### src/rtl/alu_cmd_sender.sv
// Serialises one ALU command (A, B, opcode) as three back-to-back 8N1 UART bytes.
// Carries its own 16x-oversample tick divider so it can drive a UART receiver directly.
module alu_cmd_sender #(
    parameter int unsigned DATA_SIZE   = 8,
    parameter int unsigned OPCODE_SIZE = 6,
    parameter int unsigned FR_CLOCK_HZ = 100000000,
    parameter int unsigned BAUDRATE    = 9600,
    parameter int unsigned OVERSAMPLE  = 16,
    parameter int unsigned TICK_DIV    = FR_CLOCK_HZ / (BAUDRATE * OVERSAMPLE)
) (
    input  logic                   i_clock,
    input  logic                   i_reset,
    input  logic                   i_start,
    input  logic [DATA_SIZE-1:0]   i_a,
    input  logic [DATA_SIZE-1:0]   i_b,
    input  logic [OPCODE_SIZE-1:0] i_op,
    output logic                   o_tx,
    output logic                   o_busy,
    output logic                   o_done
);

    localparam int unsigned BYTE_W = 8;
    localparam int unsigned BIT_W  = $clog2(BYTE_W);
    localparam int unsigned DIV_W  = (TICK_DIV > 1) ? $clog2(TICK_DIV) : 1;
    localparam int unsigned OS_W   = (OVERSAMPLE > 1) ? $clog2(OVERSAMPLE) : 1;

    localparam logic [1:0] S_IDLE  = 2'd0;
    localparam logic [1:0] S_START = 2'd1;
    localparam logic [1:0] S_DATA  = 2'd2;
    localparam logic [1:0] S_STOP  = 2'd3;

    logic [1:0]        state_q, state_d;
    logic [DIV_W-1:0]  div_q, div_d;
    logic [OS_W-1:0]   os_q, os_d;
    logic [BIT_W-1:0]  bit_q, bit_d;
    logic [1:0]        byte_q, byte_d;
    logic [BYTE_W-1:0] a_q, a_d;
    logic [BYTE_W-1:0] b_q, b_d;
    logic [BYTE_W-1:0] op_q, op_d;
    logic              tx_q, tx_d;
    logic              busy_q, busy_d;
    logic              done_q, done_d;

    logic              tick_c;
    logic              bit_end_c;
    logic [BYTE_W-1:0] cur_byte_c;
    logic [BIT_W-1:0]  next_bit_c;

    assign tick_c     = (div_q == DIV_W'(TICK_DIV - 1));
    assign bit_end_c  = tick_c && (os_q == OS_W'(OVERSAMPLE - 1));
    assign next_bit_c = bit_q + BIT_W'(1);

    always_comb begin
        cur_byte_c = op_q;
        case (byte_q)
            2'd0:    cur_byte_c = a_q;
            2'd1:    cur_byte_c = b_q;
            default: cur_byte_c = op_q;
        endcase
    end

    // Next-state and registered-output logic.
    always_comb begin
        state_d = state_q;
        div_d   = div_q;
        os_d    = os_q;
        bit_d   = bit_q;
        byte_d  = byte_q;
        a_d     = a_q;
        b_d     = b_q;
        op_d    = op_q;
        tx_d    = tx_q;
        busy_d  = busy_q;
        done_d  = 1'b0;

        if (state_q != S_IDLE) begin
            div_d = tick_c ? '0 : div_q + DIV_W'(1);
            if (tick_c) begin
                os_d = bit_end_c ? '0 : os_q + OS_W'(1);
            end
        end

        case (state_q)
            S_IDLE: begin
                tx_d   = 1'b1;
                busy_d = 1'b0;
                if (i_start) begin
                    a_d     = BYTE_W'(i_a);
                    b_d     = BYTE_W'(i_b);
                    op_d    = BYTE_W'(i_op);
                    byte_d  = 2'd0;
                    div_d   = '0;
                    os_d    = '0;
                    tx_d    = 1'b0;
                    busy_d  = 1'b1;
                    state_d = S_START;
                end
            end
            S_START: begin
                if (bit_end_c) begin
                    bit_d   = '0;
                    tx_d    = cur_byte_c[0];
                    state_d = S_DATA;
                end
            end
            S_DATA: begin
                if (bit_end_c) begin
                    if (bit_q == BIT_W'(BYTE_W - 1)) begin
                        tx_d    = 1'b1;
                        state_d = S_STOP;
                    end else begin
                        bit_d = next_bit_c;
                        tx_d  = cur_byte_c[next_bit_c];
                    end
                end
            end
            default: begin
                if (bit_end_c) begin
                    if (byte_q == 2'd2) begin
                        tx_d    = 1'b1;
                        busy_d  = 1'b0;
                        done_d  = 1'b1;
                        state_d = S_IDLE;
                    end else begin
                        byte_d  = byte_q + 2'd1;
                        tx_d    = 1'b0;
                        state_d = S_START;
                    end
                end
            end
        endcase
    end

    always_ff @(posedge i_clock or posedge i_reset) begin
        if (i_reset) begin
            state_q <= S_IDLE;
            div_q   <= '0;
            os_q    <= '0;
            bit_q   <= '0;
            byte_q  <= '0;
            a_q     <= '0;
            b_q     <= '0;
            op_q    <= '0;
            tx_q    <= 1'b1;
            busy_q  <= 1'b0;
            done_q  <= 1'b0;
        end else begin
            state_q <= state_d;
            div_q   <= div_d;
            os_q    <= os_d;
            bit_q   <= bit_d;
            byte_q  <= byte_d;
            a_q     <= a_d;
            b_q     <= b_d;
            op_q    <= op_d;
            tx_q    <= tx_d;
            busy_q  <= busy_d;
            done_q  <= done_d;
        end
    end

    assign o_tx   = tx_q;
    assign o_busy = busy_q;
    assign o_done = done_q;

endmodule

### config.mk
export PLATFORM = ihp-sg13g2
export DESIGN_NAME = alu_cmd_sender
export DESIGN_NICKNAME = d
export VERILOG_FILES = /design/src/rtl/alu_cmd_sender.sv
export SDC_FILE = /design/constraint.sdc
export NUM_CORES = 1
export LEC_CHECK = 0
export BUFFER_PORTS_ARGS = -buffer_cell sg13g2_buf_2
export CORE_ASPECT_RATIO = 0.75
export CORE_MARGIN = 20
export CORE_UTILIZATION = 58
export DETAILED_ROUTE_END_ITERATION = 10
export GPL_ROUTABILITY_DRIVEN = 0
export GPL_TIMING_DRIVEN = 0
export PLACE_DENSITY_LB_ADDON = 0.1
export SYNTH_ARGS = -nofsm -noshare
export SYNTH_HDL_FRONTEND = slang
export SYNTH_SLANG_ARGS = --single-unit
### constraint.sdc
create_clock -name i_clock -period 1.62 [get_ports i_clock]
set_clock_uncertainty 0.2 [all_clocks]
set_input_delay 0.081 -clock i_clock [delete_from_list [all_inputs] [get_ports i_clock]]
set_output_delay 0.081 -clock i_clock [all_outputs]
set_load 0.01 [all_outputs]
Word level (Yosys, flattened, before mapping)
Index checks and enable logic that the tools add are counted.
- logic and storage cells: 85
- flip-flop bits (word level): 46
- eq/ne operators: 13
- add/subtract/negate cells: 4
- order comparisons: 1
- reduce and logical (&&, ||, !) cells: 15
- multiplexer cells: 40
- bitwise logic cells: 1
- operators by type and width (cell ; number):
    $mux 10 ; 4
    $mux 4 ; 5
    $mux 2 ; 8
    $pmux 8 s2 ; 1
    $mux 1 ; 13
    $add 10x1->10 const B ; 1
    $eq 10x10->1 const B ; 1
    $ne 2x2->1 const B ; 5
    $mux 3 ; 3
    $reduce_and 4->1 ; 2
    $reduce_bool 2->1 ; 4
    $pmux 2 s3 ; 1
    $pmux 3 s2 ; 1
    $reduce_and 3->1 ; 2
    $reduce_and 5->1 ; 1
    $add 4x1->4 const B ; 1
    $eq 2x1->1 const B ; 2
    $eq 2x2->1 const B ; 2
    $eq 4x4->1 const B ; 1
    $logic_not 2->1 ; 2
    $lt 3x4->1 const B ; 1
    $pmux 2 s2 ; 1
    $add 3x1->3 const B ; 1
    $bmux 1 s3 ; 1
    other kinds (10) ; 10

Longest topological paths before layout
Gate-level depths: netlist (run 1).
- word-level depth: 7
- mapped depth: 7
- gate-level depth less buffers: 5

Worst setup path after synthesis (run 1)
Ideal clock, no wire load.
- kind: register to register
- from: register div_q[2]
- to: register os_q[3]
- data arrival time: 996 ps
- setup time: 119 ps
- stages on the path, launching flop included: 7
- setup slack: 305 ps
- path buffers: 1
- cells stage by stage: dfrbpq_1 nor4_2 and4_1 buf_8 nand4_1 a21o_1 a21o_1
- longest elaborated chain between the ends: 7
- RTL lines (item ; RTL line ; RTL):
    from (decl) ; 33 ; logic [DIV_W-1:0] div_q, div_d;
    from (signal assigned) ; 149 ; div_q <= div_d;
    $eq 10x10->1 * ; 49 ; assign tick_c = (div_q == DIV_W'(TICK_DIV - 1));
    $logic_and 1x1->1 ; 50 ; assign bit_end_c = tick_c && (os_q == OS_W'(OVERSAMPLE - 1));
    $mux 4 ; 79 ; os_d = bit_end_c ? '0 : os_q + OS_W'(1);
    $mux 4 * ; 78 ; if (tick_c) begin
    $mux 4 * ; 76 ; if (state_q != S_IDLE) begin
    $mux 4 ; 87 ; if (i_start) begin
    $mux 4 * ; 83 ; case (state_q)
    named net os_d[3] ; 34 ; logic [OS_W-1:0] os_q, os_d;
    to (signal assigned) ; 150 ; os_q <= os_d;
    to (decl) ; 34 ;
The timed path passes the listed nets; every way through them passes the cells marked *.
A chain may end at the register's enable or synchronous reset.

Worst setup path after layout (run 1)
- from: register div_q[6]
- to: register bit_q[0]
- longest elaborated chain between the ends: 4
- elaborated cells between the ends (all ways): 5
- classes of those cells: eq/ne (3); reduce/logical (2)
- RTL lines (item ; RTL line ; RTL):
    $eq 10x10->1 * ; 49 ;
    $logic_and 1x1->1 * ; 50 ;
    $ne 2x2->1 (no line) ; -- ;
    $reduce_and 4->1 (no line) * ; -- ;
    to (signal assigned) ; 151 ; bit_q <= bit_d;
    to (decl) ; 35 ; logic [BIT_W-1:0] bit_q, bit_d;
Mark *: on every way between the ends. The rest lies on a longest branch, timed or not.

==> run summary, run 1 <==
The run finished with clean final reports. The clock network power share is 22.2%, and the power spent charging and discharging nets is 266 uW. TritonCTS built the clock tree. IR analysis of the VDD net gives a maximum drop of 3.25 mV. Cells with a size suffix above 1 make up 17.4% of the layout. The internal portion of the total power is 1750 uW. Setup repair after global routing left no endpoint under its margin. In the synthesized netlist, the cells that appear most often are sg13g2_dfrbpq_1, sg13g2_mux2_1, sg13g2_o21ai_1, sg13g2_nand2_1. For the pin count of the biggest net entering global routing, the log shows 9. The wire length of the first global-routing pass was 12.7 mm. After floorplanning, the core was divided into 19 placement rows.

The total of buffers placed on input and output ports is 27, and the number of unique standard cell types used by synthesis is 30. The cell accounting for the most synthesized area is sg13g2_dfrbpq_1. The tools report the root buffer selected by CTS as sg13g2_buf_4. For this design, the sink count on the clock tree is 46.

The via count of the first global-routing pass was 2021. After clock tree synthesis, the clock-pin slew on the worst setup and hold paths is 0.04 ns. The later-pin clock latency in the skew report came out at 0.23 ns. In the final design database the tool counted 335 nets.

Headroom to the max-slew limit came out at 88.2%. The via density per instance was 6.18. The overflow left after global routing was 0. By area, the combinational part of the netlist is dominated by simple AND/OR/NAND/NOR gates. The portion of synthesized cell area occupied by the leading cell type was 52.4%.

Once detail routing completed, the nets flagged for antenna violations numbered 0. The synthesized design contains 46 register bits. The tightest hold path in the finished design has a slack of 0.119 ns.

The repair_antennas step left the layout with diodes totalling 0. The critical path goes through nor4_2, and4_1, buf_8, buf_2, nand2b_2, nor2_1, a221oi_1. The logs give 0.153 uW for the reported leakage power and 0 for the count of final setup violators. Dividing the detail-routed wire length by the instance count gives 25.3 um. For this run, the total global-route usage over all layers was measured as 7.31%. The total vias in the final route came out at 1915. The core region is 0.00710 mm2. The synthesized netlist devotes 11.2% of its cell area to compound gates.

STA classifies the critical path endpoint as a flip-flop. Prior to clock tree synthesis, the placed netlist has a worst setup slack of -0.350 ns. The measured slew at the worst slew-check pin is 0.296 ns, and the post-synthesis mux area share is 14.8%. The tool flagged a number of max-cap violations equal to 0. The logs give 74.2% for the register share of total power and 0.0875 ns for the slack of the critical path. The biggest fanout along the worst timing path was 8; the number of warnings printed during yosys synthesis was 1. In this run the cell area of the synthesized design comes to 0.00430 mm2.

The die covers 0.0160 mm2. The die boundary width is 139 um. The slowest stage of the critical path is the sg13g2_dfrbpq_1 cell.

The critical path in this run is classified as flip-flop to flip-flop. For the final number of hold-violating endpoints, the log shows 0. Average cell area after synthesis: 18.8 um2. The max-fanout violation count is 0.

STA puts the critical path data arrival time at 1.42 ns. In this run, the combinational gates consume 3.7% of the power. For the aggregate negative setup slack, the log shows 0 ns.

Overall power consumption after layout is estimated at 2020 uW. Of the total power, the share spent switching nets is 13.2%. The initial cell density of the core was 60.6%. Final routed DRC violation total: 0. Before antenna repair, the detailed router went through 4 iterations. The peak per-stage delay on the critical path is 0.22 ns, and the setup fix buffers added after clock tree synthesis is 0. Of the total synthesized cell area, the portion taken by XOR and XNOR cells is 1.01%.

The cell class contributing the biggest share of worst-path delay was simple AND/OR/NAND/NOR gates. The layout overhead on the synthesized area was 21.8%; the post-route cell area was 0.00524 mm2. The tools report the number of pins with negative max-slew slack in the final report as 0. The critical path contains buffers and inverters numbering 2 combined. The number of CTS-inserted buffers is 9. For this block, the routed nets add up to 7.84 mm of wire. The final period demand of the worst path is 1.53 ns. Measured along the y axis, the die boundary spans 115 um. Register area share after synthesis: 52.4%. The startpoint type of the worst setup path was a flip-flop.

The period utilization was 94.6%; the number of top-level pins was 28. The number of tap instances was 0; the worst-case clock buffer depth was 2. The classification of the worst-slack hold path was flip-flop to flip-flop.

After detailed placement, the total cell area comes to 0.00469 mm2. In the synthesized netlist the dominant register cell turns out to be sg13g2_dfrbpq_1. In this run the power density over the cells is 384 mW/mm2. Synthesis produced a netlist whose cell count is 229. DRC violation total after the first TritonRoute iteration: 100. After legalization and detailed placement, the total HPWL measured 5.63 mm.

The synthesized netlist net count is 254, and the fmax is 0.653 GHz. Yosys attributes the largest share of cell area to sg13g2_dfrbpq_1, sg13g2_mux2_1, sg13g2_o21ai_1, sg13g2_nand2_1, sg13g2_nand3_1. The clock tree synthesis step divided the H-tree into 3 levels. Yosys instantiated no cell more often than sg13g2_dfrbpq_1. The initial antenna violation count came out at 0. The endpoint required time on the critical path was 1.51 ns; the post-synthesis simple-gate area fraction was 16.7%.
-- registers in the layout (all words and copies together), names as in the netlist --
name and cells:
a_q 8, b_q 8, bit_q 3, byte_q 2, div_q 10, o_busy 1
o_done 1, o_tx 1, op_q 6, os_q 4, state_q 2
-- cell families after synthesis --
family	Yosys count
flip-flops	46
buffers and inverters	21
AND/OR/NAND/NOR	76
XOR/XNOR	3
AO/OA/AOI/OAI	48
multiplexers	35
-- per-layer routing --
layer | routed length, um | GRT usage [%] | up-vias
Metal1 | - | - | 1017
Metal2 | 3880 | 17.9 | 847
Metal3 | 3690 | 12.2 | 51
Metal4 | 264 | 0 | 0
Metal5 | 0 | 0 | -
-- per-stage QoR --
step	instances	utilization, %
global route	310	73.8
CTS	310	73.6
finish	310	73.8
floorplan	229	-
detailed placement	276	66.1
global placement	256	64.1
-- power groups by stage --
stage | Sequential [uW] | Combinational (uW) | Clock, uW
final | 1490 | 74.3 | 446
after detailed placement | 1510 | 39.3 | 0
after floorplan | 1510 | 10.9 | 0
after CTS | 1490 | 72.7 | 461
after global placement | 1520 | 34.3 | 0
after global routing | 1490 | 79.4 | 500
-- worst paths after layout --
path	startpoint	end	slack (ns)	cells past startpoint
worst min register to register	a_q[0]	a_q[0]	0.12	1
worst max register to register	div_q[6]	bit_q[0]	0.09	7
min in group asynchronous	i_reset	o_tx	0.15	4
worst max-delay path	div_q[6]	bit_q[0]	0.09	7
worst min-delay path	a_q[0]	a_q[0]	0.12	1
max in group asynchronous	i_reset	b_q[1]	0.65	5
-- cells in the final DEF, fill, tap and decap left out --
| cell | n |
|---|---|
| sg13g2_a21o_1 | 5 |
| sg13g2_a21oi_1 | 9 |
| sg13g2_a221oi_1 | 4 |
| sg13g2_a22oi_1 | 4 |
| sg13g2_and2_1 | 7 |
| sg13g2_and3_1 | 1 |
| sg13g2_and4_1 | 3 |
| sg13g2_and4_2 | 1 |
| sg13g2_buf_1 | 20 |
| sg13g2_buf_2 | 33 |
| sg13g2_buf_4 | 12 |
| sg13g2_buf_8 | 2 |
| sg13g2_dfrbpq_1 | 45 |
| sg13g2_dfrbpq_2 | 1 |
| sg13g2_dlygate4sd3_1 | 23 |
| sg13g2_inv_1 | 12 |
| sg13g2_mux2_1 | 35 |
| sg13g2_nand2_1 | 14 |
| sg13g2_nand2b_1 | 5 |
| sg13g2_nand2b_2 | 1 |
| sg13g2_nand3_1 | 10 |
| sg13g2_nand3b_1 | 2 |
| sg13g2_nand4_1 | 4 |
| sg13g2_nor2_1 | 8 |
| sg13g2_nor2_2 | 2 |
| sg13g2_nor2b_1 | 4 |
| sg13g2_nor3_1 | 10 |
| sg13g2_nor3_2 | 1 |
| sg13g2_nor4_2 | 1 |
| sg13g2_o21ai_1 | 26 |
| sg13g2_or2_1 | 2 |
| sg13g2_xnor2_1 | 3 |
-- cell type report --
| type | count | area [um2] |
|---|---|---|
| Sequential cell | 46 | 2260 |
| Multi-Input combinational cell | 162 | 1880 |
| Fill cell | 306 | 1860 |
| Timing Repair Buffer | 70 | 797 |
| Clock buffer | 9 | 131 |
| Buffer | 11 | 114 |
| Inverter | 10 | 54.4 |
| Clock inverter | 2 | 10.9 |
-- repair_timing --
item                                    4_1_cts  5_1_grt
endpoints found under the setup margin       22       10
pin swaps                                     0        2
endpoints found under the hold margin        26        0
resized for setup                             6        4
hold buffers                                 23        0
Note: power is estimated with default switching activity, not from simulation.
==> run 2, diff against run 1 <==
--- a/config.mk
+++ b/config.mk
@@ -8,7 +8,7 @@
 export BUFFER_PORTS_ARGS = -buffer_cell sg13g2_buf_2
 export CORE_ASPECT_RATIO = 0.75
 export CORE_MARGIN = 20
-export CORE_UTILIZATION = 58
+export CORE_UTILIZATION = 60
 export DETAILED_ROUTE_END_ITERATION = 10
 export GPL_ROUTABILITY_DRIVEN = 0
 export GPL_TIMING_DRIVEN = 0
==> constraint.sdc (replaced) <==
create_clock -name i_clock -period 2 [get_ports i_clock]
set_clock_uncertainty 0.2 [all_clocks]
set_input_delay 0.1 -clock i_clock [delete_from_list [all_inputs] [get_ports i_clock]]
set_output_delay 0.1 -clock i_clock [all_outputs]
set_load 0.01 [all_outputs]
==> run summary, run 2 (same netlist as run 1, synthesis figures left out) <==
The flow ran to the end, and the final reports show no timing, DRC or antenna violations. Register name with the most flops: div_q. The logs give 0.129 uW for the reported leakage power and 46 for the number of clock sinks.

The area growth from synthesis to layout is 21.1%. The detail route stage leaves a number of antenna-violating nets equal to 0. For the via count of the first global-routing pass, the log shows 2039. For this block, the routed nets add up to 8.03 mm of wire. The worst-case clock buffer depth was 2; the fmax was 0.549 GHz. The register with the most flip-flops in the layout has 10 of them.

For this floorplan the total number of well-tap instances is 0. The first global-routing pass estimated 13.0 mm of wire. Setup violations remaining at the end of the flow were counted as 0.

For the worst-skew pair, the clock arrives at the later sink with an insertion delay of 0.24 ns. Setup repair after global routing left no endpoint under its margin. Initial antenna violation count: 0. In the routed design, unresolved DRC markers number 0.

The run gives 3.36 mV as the worst IR drop on VDD. The reg-to-reg startpoint was state_q[1]. The final period demand of the worst path came out at 1.82 ns.

In this run the critical register-to-register path is captured at b_q[7]. Across the run, the number of max-cap violations was 0. The biggest fanout along the worst timing path came out at 8.

Leaving out fill and tap cells, the most frequent cells in the layout are sg13g2_dfrbpq_1, sg13g2_mux2_1, sg13g2_buf_2. The average wire per standard cell is 25.9 um, and the peak per-stage delay on the critical path is 0.21 ns. The worst relative slew slack was 88.7%; the die height was 113 um. In this run the clock root is driven by a sg13g2_buf_4.

The logs give 3 for the number of H-tree branching levels and 18 for the cell row count. Across all register-to-register paths, the minimum setup slack is 0.18 ns. Most common cell after layout, fill and taps aside: sg13g2_dfrbpq_1.

Counting the buffers created by CTS gives 9. The share of layout cells above drive strength 1 came out at 15.5%. Global routing finished with a remaining overflow of 0. The number of pins with negative max-slew slack in the final report was 0; the DRC violation total after the first TritonRoute iteration was 83. For the total vias in the final route, the log shows 1938. For the pin with the worst max-slew slack, the measured transition is 0.284 ns. Classification of the worst-slack hold path: input pin to asynchronous set/reset pin. The final antenna diode count came out at 0. The estimated wirelength of the detail-placed design came out at 5.80 mm. The largest individual stage delay along the critical path comes from the cell sg13g2_mux2_1.

After the last flow step, the layout net total stands at 335. TritonCTS built the clock tree. The floorplan step defined a core boundary enclosing 0.00663 mm2. The worst setup path is of the flip-flop to flip-flop kind. The number of iterations in the first detailed-routing pass was 4; the total of buffers placed on input and output ports was 27. The number of top-level pins came out at 28. The worst setup path is captured at a flip-flop. Clock-pin slew was measured on the worst setup and hold paths at 0.05 ns. Across every metal layer, demand over resource in global routing totals 7.57%.

Traced cell by cell, the critical path runs through buf_2, buf_1, nor2_2, buf_1, nand2_1, buf_2, buf_2, buf_4, buf_1, mux2_1. After layout, the worst path uses 91.2% of the clock period. The tools report the startpoint type of the worst setup path as a flip-flop. The arrival time at the worst endpoint was 1.74 ns; the endpoint required time on the critical path was 1.92 ns.

Once the floorplan was initialized, standard cells occupied 64.9% of the core. Measured in cells, the most critical reg-to-reg path has a length of 10. In the final layout, the registers with the most flip-flops are div_q (10), a_q (8), b_q (8). In this run the power density over the cells is 315 mW/mm2.

The tools report the pin count of the biggest net entering global routing as 9. The startpoint of the most critical setup path was state_q[1]. The via density per instance is 6.25, and the die footprint is 0.0156 mm2. The max-fanout violation count was 0; the aggregate negative setup slack was 0 ns.

The die boundary width works out to 138 um. The post-layout instance count excluding filler cells came out at 310. Once placement completed, the tool counted placed cells totaling 276.

The final number of hold-violating endpoints came out at 0.
==> run 2: power by group <==
group / internal, uW / switching, uW
clock network: 168 / 202
logic: 38.3 / 22.9
registers: 1210 / 0
==> run 2: stage by stage <==
| stage | hold slack, ns | util [%] | setup WS, ns | cell area (um2) | power [uW] |
|---|---|---|---|---|---|
| 4_1_cts | 0.0699 | 78.6 | 0.0655 | 5210 | 1650 |
| 3_5_place_dp | 0.0940 | 70.8 | 0.0818 | 4690 | 1260 |
| 2_1_floorplan | 0.0313 | - | 0.685 | 4300 | 1240 |
| 3_3_place_gp | 0.0899 | 68.6 | 0.315 | 4550 | 1250 |
| 6_report | 0.0877 | 78.6 | 0.177 | 5210 | 1640 |
| 5_1_grt | 0.0804 | 78.6 | 0.0460 | 5210 | 1680 |
==> run 2: critical path, delay by kind of cell (launching register included) <==
| family | cells | cell delay (ns) |
|---|---|---|
| and+or+nand+nor | 2 | 0.15 |
| buffers and inverters | 7 | 0.99 |
| DFF | 1 | 0.17 |
| muxes | 1 | 0.21 |
==> run 2: cell type report <==
type                    instances  area [um2]
flip-flops and latches         46        2250
clock inverters                 2        10.9
clock buffers                   9         131
multi-input cells             162        1880
inverters                      10        54.4
plain buffers                  11         114
fillers                       251        1420
repair buffers                 70         767
==> run 2: repair_timing <==
item                       4_1_cts  5_1_grt
setup endpoints to repair        0        8
resized for setup                0        1
hold buffers                    23        0
setup buffers                    0        0
hold endpoints to repair        26        0
==> run 2: worst max path at each step <==
stage / to / slack, ns / cells after the start
after floorplan: a_q[0] / 0.69 / 1
after global placement: b_q[2] / 0.31 / 2
after CTS: b_q[5] / 0.07 / 10
after global routing: a_q[2] / 0.05 / 10
after detailed placement: b_q[7] / 0.08 / 10
final: b_q[7] / 0.18 / 10
==> run 2: metal layers <==
metal	wire, um	vias up	part of all wire, %	GRT usage, %
Metal5	17	-	0.21	0
Metal3	3840	34	48	12.8
Metal2	3910	882	49	18.2
Metal4	257	3	3.2	0
Metal1	-	1019	-	-
